===== src/rtl/display_multiplexor.sv =====
// Time-multiplexed scan of N_DIGITOS common-anode 7-segment digits through one shared decoder.
// Each digit gets a blanking interval then a lit interval; digits are snapshotted once per frame.
module display_multiplexor #(
  parameter int N_DIGITOS      = 6,
  parameter int CICLOS_ON      = 1000,
  parameter int CICLOS_APAGADO = 50
) (
  input  logic                   clk,
  input  logic                   rst_n,
  input  logic                   habilitar,
  input  logic [4*N_DIGITOS-1:0] digitos_in,
  input  logic [N_DIGITOS-1:0]   puntos_in,
  output logic [3:0]             digito,
  output logic [N_DIGITOS-1:0]   anodos,
  output logic                   punto,
  output logic                   fin_barrido,
  output logic [1:0]             estado_dbg
);

  localparam int MAXC = (CICLOS_ON > CICLOS_APAGADO) ? CICLOS_ON : CICLOS_APAGADO;
  localparam int CW   = $clog2(MAXC + 1);
  localparam int IW   = (N_DIGITOS > 1) ? $clog2(N_DIGITOS) : 1;

  typedef enum logic [1:0] {
    INACTIVO  = 2'd0,
    APAGADO   = 2'd1,
    ENCENDIDO = 2'd2
  } estado_t;

  estado_t                estado, estado_sig;
  logic [IW-1:0]          indice, indice_sig;
  logic [CW-1:0]          cnt, cnt_sig;
  logic [4*N_DIGITOS-1:0] snap_d, snap_d_sig;
  logic [N_DIGITOS-1:0]   snap_p, snap_p_sig;
  logic [3:0]             digito_sig;
  logic [N_DIGITOS-1:0]   anodos_sig;
  logic                   punto_sig;
  logic                   fin_sig;

  assign estado_dbg = estado;

  always_comb begin
    estado_sig = estado;
    indice_sig = indice;
    cnt_sig    = cnt;
    snap_d_sig = snap_d;
    snap_p_sig = snap_p;
    fin_sig    = 1'b0;

    // Dropping the enable wins over every other transition, including end of frame.
    if (!habilitar) begin
      estado_sig = INACTIVO;
      indice_sig = '0;
      cnt_sig    = '0;
    end else begin
      case (estado)
        INACTIVO: begin
          estado_sig = APAGADO;
          indice_sig = '0;
          cnt_sig    = '0;
          snap_d_sig = digitos_in;
          snap_p_sig = puntos_in;
        end
        APAGADO: begin
          if (cnt == CW'(CICLOS_APAGADO - 1)) begin
            estado_sig = ENCENDIDO;
            cnt_sig    = '0;
          end else begin
            cnt_sig = cnt + CW'(1);
          end
        end
        ENCENDIDO: begin
          if (cnt == CW'(CICLOS_ON - 1)) begin
            estado_sig = APAGADO;
            cnt_sig    = '0;
            if (indice == IW'(N_DIGITOS - 1)) begin
              indice_sig = '0;
              snap_d_sig = digitos_in;
              snap_p_sig = puntos_in;
              fin_sig    = 1'b1;
            end else begin
              indice_sig = indice + IW'(1);
            end
          end else begin
            cnt_sig = cnt + CW'(1);
          end
        end
        default: begin
          estado_sig = INACTIVO;
          indice_sig = '0;
          cnt_sig    = '0;
        end
      endcase
    end

    // Outputs are decoded from the next state so they register in step with it.
    anodos_sig = '1;
    digito_sig = 4'd0;
    punto_sig  = 1'b0;
    case (estado_sig)
      APAGADO: begin
        digito_sig = snap_d_sig[{indice_sig, 2'b00} +: 4];
      end
      ENCENDIDO: begin
        anodos_sig[indice_sig] = 1'b0;
        digito_sig             = snap_d_sig[{indice_sig, 2'b00} +: 4];
        punto_sig              = snap_p_sig[indice_sig];
      end
      default: begin
        anodos_sig = '1;
      end
    endcase
  end

  always_ff @(posedge clk or negedge rst_n) begin
    if (!rst_n) begin
      estado      <= INACTIVO;
      indice      <= '0;
      cnt         <= '0;
      snap_d      <= '0;
      snap_p      <= '0;
      anodos      <= '1;
      digito      <= 4'd0;
      punto       <= 1'b0;
      fin_barrido <= 1'b0;
    end else begin
      estado      <= estado_sig;
      indice      <= indice_sig;
      cnt         <= cnt_sig;
      snap_d      <= snap_d_sig;
      snap_p      <= snap_p_sig;
      anodos      <= anodos_sig;
      digito      <= digito_sig;
      punto       <= punto_sig;
      fin_barrido <= fin_sig;
    end
  end

endmodule


===== config.mk =====
export PLATFORM = asap7
export DESIGN_NAME = display_multiplexor
export DESIGN_NICKNAME = d
export VERILOG_FILES = /design/src/rtl/display_multiplexor.sv
export SDC_FILE = /design/constraint.sdc
export NUM_CORES = 1
export LEC_CHECK = 0
export ABC_AREA = 1
export BUFFER_PORTS_ARGS = -buffer_cell BUFx2_ASAP7_75t_R
export CAP_MARGIN = 30
export CORE_MARGIN = 1
export CORE_UTILIZATION = 50
export CORNER = TC
export DETAILED_ROUTE_END_ITERATION = 10
export GPL_ROUTABILITY_DRIVEN = 1
export PLACE_DENSITY = 0.77
export SKIP_CTS_REPAIR_TIMING = 1
export SYNTH_ARGS = -nofsm -noshare
export SYNTH_HDL_FRONTEND = slang
export SYNTH_SLANG_ARGS = --single-unit

===== constraint.sdc =====
# times in ps, capacitances in fF
create_clock -name clk -period 430 [get_ports clk]
set_input_delay 21.5 -clock clk [delete_from_list [all_inputs] [get_ports clk]]
set_output_delay 21.5 -clock clk [all_outputs]
set_load 5 [all_outputs]

# Yosys cells after proc, flatten, opt, wreduce, memory -nomap -nowiden
# Cells that the tools add are included.
[totals] memories=0 latch_bits=0 romBits=0 regBits=57 input_bits=33 wordCells=56 ramBits=0 output_inout_bits=14
[op_classes] shift=1 muxes=31 reduce_logical=3 addsub=2 eq_ne=7 n_bitwise=1 n_div=0 magnitude_cmp=2 multipliers=0
[ops] op="$mux 24" n=3
[ops] op="$pmux 24 s2" n=1
[ops] op="$mux 10" n=3
[ops] op="$mux 6" n=4
[ops] op="$shiftx 24x6->4" n=1
[ops] op="$pmux 10 s2" n=1
[ops] op="$pmux 6 s2" n=1
[ops] op="$add 10x1->10 const B" n=1
[ops] op="$eq 10x10->1 const B" n=1
[ops] op="$eq 10x6->1 const B" n=1
[ops] op="$mux 3" n=3
[ops] op="$mux 1" n=7
[ops] op="$mux 2" n=3
[ops] op="$not 6->6" n=1
[ops] op="$pmux 2 s3" n=1
[ops] op="$pmux 3 s2" n=1
[ops] op="$eq 2x1->1 const B" n=2
[ops] op="$eq 2x2->1 const B" n=2
[ops] op="$lt 3x4->1 const B" n=1
[ops] op="$mux 4" n=1
[ops] op="$add 3x1->3 const B" n=1
[ops] op="$bmux 1 s3" n=1
[ops] op="$demux 1 s3" n=1
[ops] op="$eq 3x3->1 const B" n=1
[ops] op="4 further kinds" n=4

# Longest topological paths before layout
# Gate-level depths: netlist (run 1).
[logic_depth] depth_word=11 mapped_depth=12

# Worst setup path after synthesis (run 1)
# No wires, ideal clock.
[synth_path] kind="register to register" startpoint="reg cnt[8]" endpoint="reg digito[2]" stages_incl_launch_ff=13 required_ps=402.4 arrival_time_ps=291.7 n_path_buf=2 setup_slack_ps=110.8 setup_ps=27.6 cell_sequence="DFFASRHQNx1 -> NOR2x2 -> NAND2x2 -> NOR2x2 -> NAND3x1 -> AOI21x1 -> BUFx6f -> BUFx4f -> NOR2x1 -> OAI21x1 -> AOI21x1 -> NOR2x1 -> AOI21x1"
[synth_between] elab_chain_len=7 word_cells_on_any_way=17
[synth_rtl] item="start: declaration" line_no="32" rtl="logic [CW-1:0] cnt, cnt_sig;"
[synth_rtl] item="start signal: assignment" line_no="129" rtl="cnt <= cnt_sig;"
[synth_rtl] item="parallel branches: the longest is 6 deep, another holds $mux 24"
[synth_rtl] item="$mux 4 (*)"
[synth_rtl] item="named net digito_sig[2]" line_no="35" rtl="logic [3:0] digito_sig;"
[synth_rtl] item="end signal: assignment" line_no="133" rtl="digito <= digito_sig;"
[synth_rtl] item="end: declaration" line_no="13" rtl="output logic [3:0] digito,"
# Mark *: on every way through the listed nets, which the timed path passes.

# Final worst setup path (run 1)
[layout_path] startpoint="reg cnt[0]" endpoint="reg digito[3]"
# The elaborated chain is that of the path after synthesis.

==> qor.txt, run 1 <==
Run status: complete, no violations
Commonest cells post-synth: DFFASRHQNx1, INVx1, OAI21x1, NAND2x1, NOR2x1
Crit path cell chain: NOR2x2 -> INVx3 -> NOR2x2 -> NAND3x1 -> AOI21x1 -> BUFx10 -> NAND2x1 -> NAND3x1 -> AOI21x1 -> NOR2x1 -> AOI21x1
Least-Margin Pin Slew: 129 ps
CORE AREA: 97.1 sq um
Largest net degree at the start of global routing: 75
Worst relative slew slack: 59.8%
Critical-path top delay cell: DFFASRHQNx1
Crit Path Category: register to register
Die footprint: 145 sq um
Routed wl M3: 472 um
H-tree depth: 3
Syn_area_per_cell: 0.139 sq um
Design area: 63.1 sq um
Diodes inserted: 0
Die width: 12.1 um
Synthesized area: 50.5 sq um
Remaining antenna violation count after routing: 0
Top post-synthesis cells by area: DFFASRHQNx1, OAI21x1, NAND2x1
Net Switching: 0.104 mW
GP Congestion: 0.574
Clk buf depth: 2
Biggest area consumer among synthesized cells: DFFASRHQNx1
Hold Path Class: primary input to register
Register area: 21.6 sq um
Worst Setup SP: cnt[0]
M4 wire length: 83 um
Worst skew pair latency: 61 ps
DR WL/cell: 1.59 um
Top_reg_cell synth: DFFASRHQNx1
Global Route Usage Sum: 8.06%
Async set or reset register ratio after synthesis: 100%
Max_cap viols: 0
Num CTS Buffers: 9
Fmax achieved: 2670 MHz
Final Net Count: 560
Crit path time final: 374 ps
Fin. max-slew vios: 0
Max layer used: M5
Top cell type's share of synthesized area: 42.8%
Core Rows: 36
Comb power frac: 22.1%
Max incr delay on CP: 81 ps
CP endpoint kind: register
Sw Share: 32.2%
Post-route DRC violation count: 0
Critical Path RT: 471 ps
Layout cell share with drive strength beyond 1: 34.1%
Number of synthesized register bits: 57
PD cells: 5140 nW/um^2
Max IR drop VDD: 1.88 mV
Vias in the first global route: 3180
Clk pin slew, worst setup/hold paths: 31 ps
# IOs: 47
Post-synth cell types: 29
CTS Sinks: 57
Final WL: 960 um
DRT iter0 DRCs: 40
Mapped Cells: 364
Worst r2r src: cnt[0]
Vias per std cell: 5.94
First-pass GRT wire length: 1530 um
Worst setup SP type: register
CTS tree: built
Global route overflow: 0
Die Height: 12.1 um
Placed Area: 57.3 sq um
P_leak: 44.0 nW
Setup-failing EPs final: 0
Hold path start: digitos_in[0]
Int Pwr: 0.220 mW
CTS root buffer: BUFx2
Via count: 3582
DP Wirelength: 701 um
Worst-path maximum fanout: 74
Multi-input logic area: 24.7 sq um
Post-route M2 wirelength: 365 um
Clk_skew: 5.79 ps
RSZ-0062 raised after global routing: false
Final hold violations: 0
Register area share after synthesis: 42.8%
CP arrival: 416 ps
Critical Path Most Common Cell: AOI21x1
Port bufs: 46
Area grow syn2layout: 24.9%
Initial Utilization: 52.0%
Clock power frac: 35.2%
Layout fillers: 528
Syn. warnings: 1
Top-count cell post-synth: DFFASRHQNx1
Period utilization: 87.1%
First-pass DRT Iterations: 3
Sequential power share: 42.6%
Final hold slack: 4.02 ps
Final TNS setup: 0 ps
-- metrics by stage --
stage | setup slack [ps] | power [mW] | utilization [%] | std cells
2_1_floorplan | 111 | 0.192 | - | 420
3_3_place_gp | 80.1 | 0.204 | 59.0 | 529
3_5_place_dp | 77.7 | 0.204 | 59.0 | 529
4_1_cts | 77.4 | 0.316 | 60.6 | 544
5_1_grt | 52.9 | 0.336 | 65.0 | 603
6_report | 55.6 | 0.324 | 65.0 | 603
-- power by group through the flow --
stage	sequential (mW)	combinational, mW	clock, mW
3_5_place_dp	0.142	0.0625	0
4_1_cts	0.138	0.0626	0.115
2_1_floorplan	0.141	0.0509	0
3_3_place_gp	0.142	0.0618	0
5_1_grt	0.139	0.0761	0.121
6_report	0.138	0.0717	0.114
-- flip-flops by register name, indices dropped and copies added, names as in the netlist --
name	flops
anodos	6
cnt	10
digito	4
estado_dbg	2
fin_barrido	1
indice	3
punto	1
snap_d	24
snap_p	6
-- placed cells by master, fill, tap and decap left out, drive strengths merged, types with 22 or more instances in the layout --
cell type,n
DFFASRHQN,57
AND2,27
TIEHI,57
AOI21,24
AO21,22
OAI21,42
INV,52
BUF,124
NAND2,47
NOR2,46
-- worst max-delay path, delay by kind of cell (launching register included) --
family / cells / cell delay, ps
buffers and inverters: 2 / 53
AOI/OAI and AO/OA: 3 / 44
DFF: 1 / 81
and+or+nand+nor: 6 / 138
-- routing by layer --
layer | global-route usage, % | vias to the layer above
M6 | 0 | 0
M3 | 15.1 | 183
M5 | 3.17 | 0
M4 | 1.98 | 36
M7 | 0 | -
M1 | - | 1418
M2 | 19.5 | 1945
-- layout make-up --
type                    instances  area share, %
clock buffers                  14           2.31
clock inverters                 1          0.139
tie cells                      57           3.95
repair buffers                110           13.0
multi-input cells             241           39.2
flip-flops and latches         57           34.2
well taps                      72           3.33
inverters                      51           3.81
-- path summary, 6_finish.rpt --
kind	end	slack (ps)	cells past startpoint
hold reg to reg	snap_d[15]	53	1
min in group asynchronous	cnt[0]	14	4
max in group asynchronous	anodos[4]	366	4
setup reg to reg	digito[3]	56	11
hold / removal	snap_d[0]	4	6
setup / recovery	digito[3]	56	11
-- cells by family after synthesis --
kind of cell	count (synthesis)	synth area share (%)
AO/OA/AOI/OAI	92	19.8
flip-flops	57	42.8
buffers and inverters	65	8.19
XOR/XNOR	4	1.27
AND/OR/NAND/NOR	145	27.8
other	1	0.0866
No activity file was read; power rests on OpenSTA's default activity.
==> run 2, diff against run 1 <==
--- a/config.mk
+++ b/config.mk
@@ -13,7 +13,7 @@
 export CORNER = TC
 export DETAILED_ROUTE_END_ITERATION = 10
 export GPL_ROUTABILITY_DRIVEN = 1
-export PLACE_DENSITY = 0.77
+export PLACE_DENSITY = 0.82
 export SKIP_CTS_REPAIR_TIMING = 1
 export SYNTH_ARGS = -nofsm -noshare
 export SYNTH_HDL_FRONTEND = slang
==> qor.txt, run 2 (same netlist as run 1, synthesis figures left out) <==
Run status: complete, no violations
# IOs: 47
Num CTS Buffers: 9
DRT iter0 DRCs: 79
Largest net degree at the start of global routing: 58
CORE AREA: 97.1 sq um
Clk buf depth: 2
Worst setup SP type: register
Core Rows: 36
PD cells: 5140 nW/um^2
End-of-flow core utilization: 64.8%
Worst skew pair latency: 62 ps
First-pass DRT Iterations: 4
Final TNS setup: 0 ps
Largest register FFs: 24
Setup-failing EPs final: 0
CP arrival: 402 ps
Tot Pwr: 0.323 mW
P_leak: 43.9 nW
Clk_skew: 5.59 ps
Crit Path Category: register to register
Layout cell share with drive strength beyond 1: 33.7%
CTS tree: built
Fin. max-slew vios: 0
H-tree depth: 3
Most frequent cells in the layout: BUFx2, DFFASRHQNx1, TIEHIx1
Post-route DRC violation count: 0
Max IR drop VDD: 1.71 mV
Port bufs: 46
Critical Path RT: 473 ps
Fmax achieved: 2780 MHz
Vias in the first global route: 3164
Remaining antenna violation count after routing: 0
RSZ-0062 raised after global routing: false
Area grow syn2layout: 24.4%
Commonest non-fill, non-tap cell in the layout: BUFx2
Global route overflow: 0
Global Route Usage Sum: 7.77%
Final hold violations: 0
First-pass GRT wire length: 1470 um
DP Wirelength: 676 um
Period utilization: 83.5%
Worst relative slew slack: 15.2%
CTS Sinks: 57
CTS root buffer: BUFx2
CP endpoint kind: register
Register bank with the most flops: snap_d
Initial Utilization: 52.0%
Vias per std cell: 5.98
Hold Path Class: primary input to asynchronous set/reset pin
Worst-path maximum fanout: 52
DR WL/cell: 1.57 um
Die width: 12.1 um
GP Congestion: 0.558
Least-Margin Pin Slew: 271 ps
Die Height: 12.1 um
Diodes inserted: 0
Crit path time final: 359 ps
Via count: 3588
Die footprint: 145 sq um
Regs by FF count: snap_d x24, cnt x10
Max_cap viols: 0
Final WL: 943 um
Clk pin slew, worst setup/hold paths: 29 ps
Final Net Count: 557
run 2: cell type report:
cell class                 count  area, sq um
clock buffer                  14         1.46
clock inverter                 1       0.0875
fill                         485         34.2
inverter                      51         2.41
multi-input combinational    241         24.7
sequential                    57         21.6
tap                           72         2.10
tie                           57         2.49
timing repair buffer         107         7.99
run 2: critical path, stage by stage (launching register included):
cell and delay [ps]:
DFFASRHQNx1 88, INVx1 30, AND3x4 38, NAND3x1 14, AOI21x1 19, BUFx6f 44, AND2x2 35, OAI21x1 12
AOI21x1 15, NOR2x1 15, AOI21x1 15
run 2: path summary, 6_finish.rpt:
check	depth (start not counted)	end	slack [ps]	from
max reg2reg	10	punto	71	indice[0]
max	10	punto	71	indice[0]
min	1	snap_d[5]	6	rst_n
min reg2reg	1	snap_d[22]	54	snap_d[22]
min in group clk	6	snap_d[0]	6	digitos_in[0]
max in group asynchronous	1	anodos[0]	307	rst_n
run 2: routing by layer:
layer,share of wire (%),wire length (um),up-vias,global-route usage [%]
M1,-,-,1412,-
M2,36,337,1943,17.4
M3,52,488,199,15.1
M4,9.0,85,34,2.93
M5,3.3,31,0,2.78
M6,0,0,0,0
M7,0,0,-,0
run 2: report_power, final:
part	switching (mW)	internal, mW	leakage (nW)	total [mW]
registers	0.00675	0.131	9.55	0.138
logic	0.0408	0.0308	32.5	0.0716
clock network	0.0564	0.0570	1.81	0.113
run 2: metrics by stage:
step | hold slack (ps) | std cells | instance area [sq um] | worst slack (ps)
detailed placement | 47.5 | 529 | 57.3 | 78.1
CTS | -24.7 | 544 | 58.8 | 76.3
finish | 5.97 | 600 | 62.9 | 70.9
global route | 0.725 | 600 | 62.9 | 62.4
global placement | 47.3 | 529 | 57.3 | 79.8
floorplan | -5.17 | 420 | 53.0 | 111
==> run 3, diff against run 2 <==
--- a/config.mk
+++ b/config.mk
@@ -5,7 +5,7 @@
 export SDC_FILE = /design/constraint.sdc
 export NUM_CORES = 1
 export LEC_CHECK = 0
-export ABC_AREA = 1
+export ABC_AREA = 0
 export BUFFER_PORTS_ARGS = -buffer_cell BUFx2_ASAP7_75t_R
 export CAP_MARGIN = 30
 export CORE_MARGIN = 1
==> constraint.sdc (replaced) <==
# times in ps, capacitances in fF
create_clock -name clk -period 360 [get_ports clk]
set_input_delay 18 -clock clk [delete_from_list [all_inputs] [get_ports clk]]
set_output_delay 18 -clock clk [all_outputs]
set_load 5 [all_outputs]
==> qor.txt, run 3 <==
Max IR drop VDD: 2.01 mV
Placed Area: 53.1 sq um
Post-route DRC violation count: 0
First-pass GRT wire length: 1390 um
Top-count cell post-synth: DFFASRHQNx1
# IOs: 47
Clk pin slew, worst setup/hold paths: 30 ps
Final hold violations: 0
Design area: 60.7 sq um
Final worst slack: -3.86 ps
Final Net Count: 543
Worst r2r src: cnt[0]
Diodes inserted: 0
Commonest non-fill, non-tap cell in the layout: BUFx2
Die Height: 11.4 um
Top post-synthesis cells by area: DFFASRHQNx1, AO21x1, OA21x2
RSZ-0062 raised after global routing: true
Register area share after synthesis: 48.4%
DR WL/cell: 1.71 um
Largest net degree at the start of global routing: 36
Reg2reg setup slack: -4 ps
Hold depth: 3
Hold Path Class: primary input to register
Post-synth cell types: 34
FF-to-FF path depth: 9
End-of-flow core utilization: 70.3%
First-pass DRT Iterations: 4
Global Route M3 Usage: 15.5%
Top cell type's share of synthesized area: 48.4%
Worst Setup SP: cnt[0]
Fin. max-slew vios: 0
P_leak: 48.2 nW
Die width: 11.4 um
Setup-failing EPs final: 2
Syn_area_per_cell: 0.142 sq um
Final WL: 997 um
CORE AREA: 86.3 sq um
Worst-path maximum fanout: 15
Top_reg_cell synth: DFFASRHQNx1
Most crowded layer after global routing: M2
Synthesized area: 44.6 sq um
Register bank with the most flops: snap_d
H-tree depth: 3
FF-to-FF End: punto
Syn. warnings: 1
Die footprint: 131 sq um
Worst relative slew slack: 66.3%
Final TNS setup: -5.60 ps
Remaining antenna violation count after routing: 0
Regs by FF count: snap_d x24, cnt x10
Commonest cells post-synth: DFFASRHQNx1, INVx1, AO21x1, OA21x2, OA211x2
Period utilization: 101%
PD cells: 6470 nW/um^2
Clk_skew: 5.81 ps
Area grow syn2layout: 36.0%
DP Wirelength: 630 um
DRT iter0 DRCs: 120
CTS Sinks: 57
Largest register FFs: 24
Via count: 3728
Vias in the first global route: 3034
Most frequent cells in the layout: BUFx2, DFFASRHQNx1, TIEHIx1
Port bufs: 46
Max_cap viols: 0
CTS root buffer: BUFx2
Worst skew pair latency: 63 ps
Vias per std cell: 6.39
Layout cell share with drive strength beyond 1: 48.7%
M2 Use GR: 18.1%
GP Congestion: 0.539
Clk buf depth: 2
Run status: complete, but fails checks
Failing checks: setup timing
Num CTS Buffers: 9
Least-Margin Pin Slew: 108 ps
Async set or reset register ratio after synthesis: 100%
Number of synthesized register bits: 57
Global route overflow: 0
Global Route Usage Sum: 8.02%
Initial Utilization: 51.7%
Crit Path Category: register to register
Core Rows: 34
GR Util M4: 2.16%
Critical Path End: punto
Biggest area consumer among synthesized cells: DFFASRHQNx1
Pre-CTS WS: -8.09 ps
CTS tree: built
Mapped Cells: 314
Worst setup SP type: register
CP endpoint kind: register
Fmax achieved: 2750 MHz
CP arrival: 408 ps
Critical Path RT: 405 ps
Crit path time final: 364 ps
## run 3: cell count changes in the layout (fill, tap and decap cells not counted), moves of 6 or more
cell and delta:
NAND3x1 -6, NOR2x1 -35, NAND2x1 -30, AO21x1 +23, AND2x2 -16, AOI21x1 -24, BUFx3 +26, INVx1 +9
NOR2x2 -6, OA211x2 +22, INVx2 -6, BUFx2 +9, OA21x2 +34, OAI21x1 -39
## run 3: worst min-delay path by stage
| stage | start | to | slack, ps |
|---|---|---|---|
| after floorplan | rst_n | anodos[0] | -9 |
| after global placement | digitos_in[10] | snap_d[10] | 47 |
| after detailed placement | digitos_in[10] | snap_d[10] | 47 |
| after CTS | digitos_in[21] | snap_d[21] | -27 |
| after global routing | habilitar | estado_dbg[1] | 2 |
| final | habilitar | estado_dbg[1] | 3 |
## run 3: where the power goes
part	leakage (nW)	switching, mW	total, mW	internal, mW
sequential	10.0	0.00500	0.167	0.162
clock	1.82	0.0712	0.135	0.0636
combinational	36.4	0.0425	0.0911	0.0485
total	48.2	0.119	0.393	0.274
## run 3: logic make-up after synthesis
kind of cell	count (synthesis)	synth area share [%]
AO/OA/AOI/OAI	121	28.4
XOR/XNOR	4	1.44
buffers and inverters	70	8.63
flip-flops	57	48.4
other	1	0.0980
AND/OR/NAND/NOR	61	13.0
## run 3: final cells by class
class / instances / area (sq um)
inverter: 53 / 2.39
tap: 68 / 1.98
fill: 454 / 25.6
clock buffer: 13 / 1.31
clock inverter: 3 / 0.248
tie: 57 / 2.49
sequential: 57 / 21.6
timing repair buffer: 146 / 11.4
multi-input combinational: 186 / 19.2
## run 3: worst max-delay path, cell delays in order, from the launching register on
cell and delay [ps]:
DFFASRHQNx1 76, BUFx3 29, NOR3x1 23, AND5x1 47
AO21x2 33, BUFx4f 31, AO21x1 27, OA211x2 28
OA21x2 21, OA31x2 27
## run 3: metrics by stage
step | hold WS, ps | total power, mW | cells
3_3_place_gp | 46.9 | 0.244 | 491
3_5_place_dp | 47.1 | 0.246 | 491
4_1_cts | -27.3 | 0.377 | 507
6_report | 3.38 | 0.393 | 583
5_1_grt | 2.07 | 0.404 | 583
2_1_floorplan | -8.67 | 0.229 | 370
## run 3: layer usage
metal / vias up / wire [um]
M1: 1411 / -
M2: 2000 / 348
M3: 276 / 503
M4: 41 / 105
M5: 0 / 40
M6: 0 / 0
M7: - / 0
